### config.mk
export PLATFORM = ihp-sg13g2
export DESIGN_NAME = data_memory_ctrl_flat
export DESIGN_NICKNAME = d
export VERILOG_FILES = /design/src/rtl/data_memory_ctrl_if.sv /design/src/rtl/data_memory_ctrl.sv /design/src/flat_wrapper.sv
export SDC_FILE = /design/constraint.sdc
export NUM_CORES = 2
export LEC_CHECK = 0
export ABC_CLOCK_PERIOD_IN_PS = 3000
export BUFFER_PORTS_ARGS = -buffer_cell sg13g2_buf_2
export CAP_MARGIN = 0
export CORE_ASPECT_RATIO = 1.1
export CORE_UTILIZATION = 45
export CTS_CLUSTER_SIZE = 7
export DETAILED_ROUTE_END_ITERATION = 12
export SLEW_MARGIN = 10
export SYNTH_ARGS = -nofsm -noshare
export SYNTH_HDL_FRONTEND = slang
export SYNTH_SLANG_ARGS = --single-unit
### constraint.sdc
create_clock -name clock -period 3 [get_ports clock]
set_clock_uncertainty 0.15 [all_clocks]
set_input_delay 0.3 -clock clock [delete_from_list [all_inputs] [get_ports clock]]
set_output_delay 0.3 -clock clock [all_outputs]
set_load 0.01 [all_outputs]
### src/rtl/data_memory_ctrl_if.sv
// Request/response bundle between the execute stage (master) and the data memory (slave).
// The slave also reports when its reset clear sweep is still running.
interface data_memory_ctrl_if #(
   parameter int BITS      = 32,
   parameter int ADDR_BITS = 20
);
   logic                 req_valid;
   logic                 req_ready;
   logic                 req_write;
   logic [1:0]           req_size;
   logic                 req_signed;
   logic [ADDR_BITS-1:0] address;
   logic [BITS-1:0]      wdata;
   logic                 rsp_valid;
   logic [BITS-1:0]      rdata;
   logic                 err_misaligned;
   logic                 err_range;
   logic                 busy;

   modport master (
      output req_valid, req_write, req_size, req_signed, address, wdata,
      input  req_ready, rsp_valid, rdata, err_misaligned, err_range, busy
   );

   modport slave (
      input  req_valid, req_write, req_size, req_signed, address, wdata,
      output req_ready, rsp_valid, rdata, err_misaligned, err_range, busy
   );
endinterface

### src/rtl/data_memory_ctrl.sv
// Byte-addressed data memory with byte/half/word/double access and sign/zero-extending loads.
// After reset the array is cleared one word per cycle before requests are accepted.
module data_memory_ctrl #(
   parameter int BITS      = 32,
   parameter int ADDR_BITS = 20,
   parameter int DEPTH     = 100
) (
   input logic                 clock,
   input logic                 reset,
   data_memory_ctrl_if.slave   bus
);
   localparam int NB    = BITS / 8;
   localparam int LB    = $clog2(NB);
   localparam int PTR_W = $clog2(DEPTH);

   typedef enum logic {S_CLEAR, S_READY} state_t;

   state_t               r_state;
   logic [PTR_W-1:0]     r_clear_ptr;
   logic                 r_busy;
   logic                 r_ready;
   logic [BITS-1:0]      r_mem [DEPTH];
   logic                 r_rsp_valid;
   logic [BITS-1:0]      r_rdata;
   logic                 r_err_mis;
   logic                 r_err_rng;

   logic                 w_ready;
   logic                 w_accept;
   logic [ADDR_BITS-1:0] w_word_idx;
   logic [PTR_W-1:0]     w_idx;
   logic [LB-1:0]        w_off;
   logic                 w_rng;
   logic                 w_mis;
   logic                 w_err;
   logic [NB-1:0]        w_be;
   logic [BITS-1:0]      w_wdata_sh;
   logic [BITS-1:0]      w_rword;
   logic [BITS-1:0]      w_rshift;
   logic [BITS-1:0]      w_load;

   function automatic logic [NB-1:0] lane_mask(input logic [1:0] sz, input logic [LB-1:0] off);
      logic [NB-1:0] m;
      case (sz)
         2'd0:    m = NB'(1);
         2'd1:    m = NB'(3);
         2'd2:    m = NB'(15);
         default: m = '1;
      endcase
      return m << off;
   endfunction

   function automatic logic [BITS-1:0] extend_load(input logic [BITS-1:0] v, input logic [1:0] sz,
                                                   input logic sgn);
      logic [BITS-1:0] keep;
      logic            msb;
      case (sz)
         2'd0:    begin keep = BITS'(8'hFF);         msb = v[7];      end
         2'd1:    begin keep = BITS'(16'hFFFF);      msb = v[15];     end
         2'd2:    begin keep = BITS'(32'hFFFF_FFFF); msb = v[31];     end
         default: begin keep = '1;                   msb = v[BITS-1]; end
      endcase
      return (v & keep) | ({BITS{sgn & msb}} & ~keep);
   endfunction

   // Ready and busy drop/rise with reset itself, not one cycle later.
   assign w_ready  = r_ready & ~reset;
   assign w_accept = bus.req_valid & w_ready;

   assign w_word_idx = bus.address >> LB;
   assign w_idx      = w_word_idx[PTR_W-1:0];
   assign w_off      = bus.address[LB-1:0];
   assign w_rng      = (w_word_idx >= ADDR_BITS'(DEPTH));

   always_comb begin
      w_mis = 1'b0;
      case (bus.req_size)
         2'd0:    w_mis = 1'b0;
         2'd1:    w_mis = w_off[0];
         2'd2:    w_mis = (w_off[1:0] != 2'b00);
         default: w_mis = (BITS == 32) ? 1'b1 : (w_off != '0);
      endcase
   end

   assign w_err      = w_mis | w_rng;
   assign w_be       = lane_mask(bus.req_size, w_off);
   assign w_wdata_sh = bus.wdata << {w_off, 3'b000};
   assign w_rword    = w_rng ? '0 : r_mem[w_idx];
   assign w_rshift   = w_rword >> {w_off, 3'b000};
   assign w_load     = extend_load(w_rshift, bus.req_size, bus.req_signed);

   always_ff @(posedge clock) begin
      if (reset) begin
         r_state     <= S_CLEAR;
         r_clear_ptr <= '0;
         r_busy      <= 1'b1;
         r_ready     <= 1'b0;
      end else begin
         case (r_state)
            S_CLEAR: begin
               if (r_clear_ptr == PTR_W'(DEPTH - 1)) begin
                  r_state <= S_READY;
                  r_busy  <= 1'b0;
                  r_ready <= 1'b1;
               end else begin
                  r_clear_ptr <= r_clear_ptr + 1'b1;
               end
            end
            default: r_state <= S_READY;
         endcase
      end
   end

   // Array has no reset of its own; the sweep is what clears it.
   always_ff @(posedge clock) begin
      if (r_state == S_CLEAR && !reset) begin
         r_mem[r_clear_ptr] <= '0;
      end else if (w_accept && bus.req_write && !w_err) begin
         for (int b = 0; b < NB; b++)
            if (w_be[b]) r_mem[w_idx][8*b +: 8] <= w_wdata_sh[8*b +: 8];
      end
   end

   always_ff @(posedge clock) begin
      if (reset) begin
         r_rsp_valid <= 1'b0;
         r_rdata     <= '0;
         r_err_mis   <= 1'b0;
         r_err_rng   <= 1'b0;
      end else if (w_accept) begin
         r_rsp_valid <= 1'b1;
         r_rdata     <= (w_err || bus.req_write) ? '0 : w_load;
         r_err_mis   <= w_mis;
         r_err_rng   <= w_rng;
      end else begin
         r_rsp_valid <= 1'b0;
      end
   end

   assign bus.req_ready      = w_ready;
   assign bus.busy           = r_busy | reset;
   assign bus.rsp_valid      = r_rsp_valid & ~reset;
   assign bus.rdata          = reset ? '0 : r_rdata;
   assign bus.err_misaligned = r_err_mis & ~reset;
   assign bus.err_range      = r_err_rng & ~reset;
endmodule

### src/flat_wrapper.sv
// flat-port wrapper written by rule: the top's interface ports become plain ports
module data_memory_ctrl_flat 
#(
   parameter int BITS      = 32,
   parameter int ADDR_BITS = 20,
   parameter int DEPTH     = 100
)
  (clock, reset, bus_req_valid, bus_req_write, bus_req_size, bus_req_signed, bus_address, bus_wdata, bus_req_ready, bus_rsp_valid, bus_rdata, bus_err_misaligned, bus_err_range, bus_busy);
  data_memory_ctrl_if #(.BITS(BITS), .ADDR_BITS(ADDR_BITS)) bus_i ();
  input logic clock;
  input logic reset;
  input wire logic [$bits(bus_i.req_valid)-1:0] bus_req_valid;
  input wire logic [$bits(bus_i.req_write)-1:0] bus_req_write;
  input wire logic [$bits(bus_i.req_size)-1:0] bus_req_size;
  input wire logic [$bits(bus_i.req_signed)-1:0] bus_req_signed;
  input wire logic [$bits(bus_i.address)-1:0] bus_address;
  input wire logic [$bits(bus_i.wdata)-1:0] bus_wdata;
  output wire logic [$bits(bus_i.req_ready)-1:0] bus_req_ready;
  output wire logic [$bits(bus_i.rsp_valid)-1:0] bus_rsp_valid;
  output wire logic [$bits(bus_i.rdata)-1:0] bus_rdata;
  output wire logic [$bits(bus_i.err_misaligned)-1:0] bus_err_misaligned;
  output wire logic [$bits(bus_i.err_range)-1:0] bus_err_range;
  output wire logic [$bits(bus_i.busy)-1:0] bus_busy;
  assign bus_i.req_valid = bus_req_valid;
  assign bus_i.req_write = bus_req_write;
  assign bus_i.req_size = bus_req_size;
  assign bus_i.req_signed = bus_req_signed;
  assign bus_i.address = bus_address;
  assign bus_i.wdata = bus_wdata;
  assign bus_req_ready = bus_i.req_ready;
  assign bus_rsp_valid = bus_i.rsp_valid;
  assign bus_rdata = bus_i.rdata;
  assign bus_err_misaligned = bus_i.err_misaligned;
  assign bus_err_range = bus_i.err_range;
  assign bus_busy = bus_i.busy;
  data_memory_ctrl #(.BITS(BITS), .ADDR_BITS(ADDR_BITS), .DEPTH(DEPTH)) u_core (.clock(clock), .reset(reset), .bus(bus_i));
endmodule
======== Word-level counts from Yosys, hierarchy flattened ========
Memory sizes are Yosys's and may differ from the RTL's.
Cells that the tools add are included.
word-level totals
  flip-flop bits (word level) ............. 45
  latch bits .............................. 0
  memories kept ........................... 1
  bits in writable memories ............... 3200
  logic and storage cells ................. 74
  memory bits (read-only) ................. 0
  input port bits ......................... 59
  output and inout bits ................... 37
operators by class
  multiplexer cells ....................... 31
  $add $sub $neg .......................... 1
  shifts and indexed selects .............. 3
  reductions and logical operators ........ 11
  magnitude comparators ................... 1
  div/mod/pow operators ................... 0
  equal/unequal tests ..................... 3
  $mul .................................... 0
  bitwise logic cells ..................... 15
memories
  name          depth  bits a word  read ports  clocked after Yosys merged registers in  wr ports  line                    source
  u_core.r_mem  100    32           1           0                                        1         data_memory_ctrl.sv:22  logic [BITS-1:0] r_mem [DEPTH];
operators with widths
  operator             count
  $mux 32              4
  $and 32x32->32       2
  $pmux 32 s2          1
  $not 32->32          1
  $or 32x32->32        1
  $reduce_or 32->1     1
  $shl 32x5->32        1
  $shr 32x5->32        1
  $mux 1               21
  $ge 18x7->1 const B  1
  $pmux 4 s2           1
  $add 7x1->7 const B  1
  $eq 7x7->1 const B   1
  $mux 7               1
  $and 1x1->1          6
  $mux 4               1
  $reduce_and 2->1     2
  $shl 4x2->4          1
  $logic_and 1x1->1    3
  $not 1->1            3
  $pmux 1 s3           1
  $eq 2x1->1 const B   1
  $eq 2x2->1 const B   1
  $logic_not 1->1      2
  other kinds (5)      6

======== Depth between registers and ports, before layout ========
  depth in word-level cells ............... 10
  gate-level depth with buffers ........... 19
  gate-level depth less buffers ........... 10

======== Worst setup path before layout ========
OpenSTA, ideal clock, no wires.
  kind .................................... input to register
  start point ............................. input port bus_address[4]
  end point ............................... register u_core.r_rdata[0]
  buffers on the path ..................... 8
  slack ................................... 0.792 ns
  arrival time ............................ 1.936 ns
  setup time .............................. 0.123 ns
  required time ........................... 2.727 ns
  stages .................................. 14
  path through ............................ buf_16 > buf_16 > buf_16 > buf_8 > buf_8 > buf_8 > buf_8 > buf_4 > mux4_1 > mux4_1 > mux4_1 > a21oi_1 > mux2_1 > o21ai_1
on the way
  word-level cells in the longest chain between the ends .. 8
  elaborated cells between the ends (all ways) .. 12
  classes of those cells .................. 1 x order compare; 1 x shift; 3 x mux; 5 x bitwise; 1 x reduce/logical; 1 x memory
RTL lines
  element                                               line                     source
  from (decl)                                           flat_wrapper.sv:16       input wire logic [$bits(bus_i.address)-1:0] bus_address;
  $mem_v2 100x32 / $ge 18x7->1 (equally long branches)  --
  $mux 32                                               data_memory_ctrl.sv:88   assign w_rword = w_rng ? '0 : r_mem[w_idx];
  $shr 32x5->32                                         data_memory_ctrl.sv:89   assign w_rshift = w_rword >> {w_off, 3'b000};
  $pmux 1 s2                                            data_memory_ctrl.sv:57   case (sz)
  $and 1x1->1                                           data_memory_ctrl.sv:63   return (v & keep) | ({BITS{sgn & msb}} & ~keep);
  $and 32x32->32                                        data_memory_ctrl.sv:63
  $or 32x32->32                                         data_memory_ctrl.sv:63
  $mux 32 *                                             data_memory_ctrl.sv:132  r_rdata <= (w_err || bus.req_write) ? '0 : w_load;
  to (signal assigned)                                  data_memory_ctrl.sv:132
  to (decl)                                             data_memory_ctrl.sv:24   logic [BITS-1:0] r_rdata;
Mark *: on every way between the ends. The rest lies on a longest branch, timed or not.
A chain may end at the register's enable or synchronous reset.

======== Worst setup path after layout ========
  start point ............................. input port reset
  end point ............................... memory u_core.r_mem[21][3]
on the way
  word-level cells in the longest chain between the ends .. 10
  elaborated cells between the ends (all ways) .. 25
  classes of those cells .................. 17 x mux; 3 x bitwise; 5 x reduce/logical
RTL lines
  element                                                 line                     source
  from (decl)                                             flat_wrapper.sv:11       input logic reset;
  $not 1->1                                               data_memory_ctrl.sv:67   assign w_ready = r_ready & ~reset;
  $and 1x1->1                                             data_memory_ctrl.sv:67
  $and 1x1->1                                             data_memory_ctrl.sv:68   assign w_accept = bus.req_valid & w_ready;
  $logic_and 1x1->1 (2 in a row)                          data_memory_ctrl.sv:118  end else if (w_accept && bus.req_write && !w_err) begin
  $mux 1                                                  data_memory_ctrl.sv:118
  $mux 1                                                  data_memory_ctrl.sv:116  if (r_state == S_CLEAR && !reset) begin
  $mux 1 (not written as such)                            data_memory_ctrl.sv:120  if (w_be[b]) r_mem[w_idx][8*b +: 8] <= w_wdata_sh[8*b +: 8];
  $reduce_or 32->1 (no source line)                       --
  $mux 32 (no source line), or another cell as far along  --
  to (decl)                                               data_memory_ctrl.sv:22
Several ways; a longest one is shown, not always the timed one.

==> results.cfg <==
[place]
gp_congestion = 0.520
place_ws_ns = -0.622
dpl.hpwl_mm = 509
port_buffers = 95

[detailed_routing]
wl_mm = 654
firstDrtPassIters = 5
ant_nets = 0
route.detailed.drc = 0
wire_per_inst_um = 34.4
vias = 117000
vias_per_cell = 6.14
drtIter0Drc = 8088

[sta]
setup_slack_ns = 0.0180
setup_viol = 0
holdWs_ns = 0.113
finalHoldViolCount = 0
drv_fanout = 4
worstMarginPinSlew_ns = 0.657
drv_slew = 0
finalCritPeriodShare_pct = 99.4
period_needed_ns = 2.98
rsz0062_at_grt = false
max_freq_ghz = 0.335
setup_tns_ns = 0
slew_headroom_pct = 73.8

[critical_path]
ff2ff_setup_slack_ns = 0.17
cp-start-kind = input port
arrival_ns = 3.24
end_kind = flip-flop
path_max_fanout = 7
critPathRequiredTime_ns = 3.26
path_class = input port to flip-flop

[synthesis]
synth_warnings = 1
ys_seq_elements = 3245
syn_area_per_cell_um2 = 20.8
yosysTopAreaCell = dfrbpq_1
netlist_top_cells_area = dfrbpq_1 55%, mux4_1 11%, o21ai_1 10%
synthCells = 13900
synth_cell_type_count = 41
syn_area_um2 = 289000
synth_top_cell_area_share_pct = 55.1
synth_flop_cell = dfrbpq_1
ys_seq_area_share_pct = 55.1

[finish]
fillCellCount = 33100
drive_gt1_share_pct = 11.4
fin_nets = 19000
final_util_pct = 54.3
syn2layout_area_growth_pct = 19.9

[run_status]
violations = max-fanout violations
status = complete, but fails checks

[clock_tree]
cts_sinks = 3245
clkTransAtPathRegs_ns = 0.02
htreeDepth = 7
insertion_delay_ns = 0.56
cts_tree = done
clock_path_buffers = 5
numCtsBuffers = 661
cts_root_buf = buf_16
post-cts-setup-buffers = 0

[die]
dieArea_um2 = 699000
core_um2 = 638000
start_util_pct = 45.3
rows = 221
die_w_um = 799
die_h_um = 875
num_io_pins = 96
nWellTaps = 0

[power]
swShare_pct = 15.2
p_switching_w = 0.0170
power_w = 0.112
power_frac_comb_pct = 3.2
p_int_w = 0.0947
p_clk_share_pct = 44.3
ir_worst_vdd_uv = 23100
p_leak_nw = 20700
power.density_nw_per_um2 = 323
seqPwrFrac_pct = 52.5

[grt]
grt_pass1_vias = 115000
grt_remaining_overflow = 0
grt_use_total_pct = 11.7
antenna_found_initial = 8
grt_max_degree = 17
grt_pass1_wl_mm = 932

[job]
max_cap_viol_count = 0

[hold_path]
hp-class = input port to flip-flop
final timing paths:
kind,startpoint,to,cells past startpoint
setup reg to reg,u_core.r_ready,u_core.r_mem[21][3],11
setup / recovery,reset,u_core.r_mem[21][3],13
hold / removal,bus_wdata[30],u_core.r_mem[21][30],6
hold reg to reg,u_core.r_mem[95][31],u_core.r_mem[95][31],2
power by group through the flow:
stage | combinational (W) | sequential [W] | clock (W)
after global placement | 0.00346 | 0.0591 | 0
after detailed placement | 0.00346 | 0.0591 | 0
final | 0.00360 | 0.0587 | 0.0494
after floorplan | 0.00265 | 0.0591 | 0
after CTS | 0.00350 | 0.0587 | 0.0495
after global routing | 0.00380 | 0.0586 | 0.0512
repair_timing:
item,in CTS,in global routing
hold buffers,32,0
resized for setup,0,1
hold endpoints to repair,162,0
endpoints found under the setup margin,0,63
flip-flops by register name, indices dropped and copies added, names as in the netlist:
signal	cells
u_core.r_err_mis	1
u_core.r_busy	1
u_core.r_state	1
u_core.r_err_rng	1
u_core.r_mem	3200
u_core.r_rdata	32
u_core.r_clear_ptr	7
u_core.r_ready	1
u_core.r_rsp_valid	1
critical path, stage by stage:
cell	delay, ns
dlygate4sd3_1	0.42
buf_2	0.17
nor2b_2	0.10
nand4_1	0.20
nor4_2	0.29
buf_8	0.16
buf_1	0.09
a21oi_1	0.20
or2_1	0.28
nor2_1	0.43
nand2_1	0.33
buf_4	0.16
o21ai_1	0.12
through the flow:
step,area (um^2),cells
5_1_grt,346000,19000
4_1_cts,346000,19000
3_5_place_dp,313000,18200
6_report,346000,19000
3_3_place_gp,313000,18200
2_1_floorplan,312000,17100
placed cells by master (no fill, tap or decap), drive strengths merged:
cell	n
or2	32
o21ai	3333
nor2	162
a22oi	109
nand3b	13
buf	3492
a21oi	97
tiehi	3245
or4	1
xor2	2
and3	4
nor4	17
and4	11
nand2b	104
and2	30
a21o	18
dlygate4sd3	32
dfrbpq	3245
mux4	861
nor3	39
xnor2	5
nand4	27
mux2	140
inv	32
antennanp	11
a221oi	41
nand2	3747
nor2b	57
nand3	69
cells in the mapped netlist (27+ instances only):
cell type  instances
a21oi_1           85
a221oi_1          41
a22oi_1          109
and2_1            29
buf_1            388
buf_16            68
buf_2            113
buf_4            483
buf_8            604
dfrbpq_1        3245
inv_1             27
mux2_1           140
mux4_1           861
nand2_1         3684
nand2_2           63
nand2b_1         101
nand3_1           69
nand4_1           27
nor2_1           144
nor2b_1           49
nor3_1            28
o21ai_1         3333
or2_1             32
per-layer routing:
metal	GRT usage [%]	vias up	wire [um]
Metal2	27.3	54700	325000
Metal3	19.1	3381	287000
Metal4	1.14	107	39600
Metal1	-	58300	-
Metal5	0.0294	-	1530
cell families (layout without fill, tap and decap cells):
group	Yosys count	after routing	synth area share (%)
xor+xnor	7	7	0.0352
other cells	1	3256	0.00251
mux	1001	1001	12.2
compound gates	3598	3598	11.5
simple gates	4313	4313	11.3
buf+inv	1686	3556	9.82
flops	3245	3245	55.1
layout make-up:
type                            instances  area, um^2  share of cell area [%]
Clock inverter                          2        12.7                 0.00367
Timing Repair Buffer                 2815       29700                    8.60
Tie cell                             3245       23600                    6.81
Clock buffer                          709       32200                    9.29
Inverter                               30         172                  0.0498
Antenna cell                           11        59.9                  0.0173
Multi-Input combinational cell       8919      101000                    29.3
Sequential cell                      3245      159000                    45.9
Power figures use the tool's default switching activity.
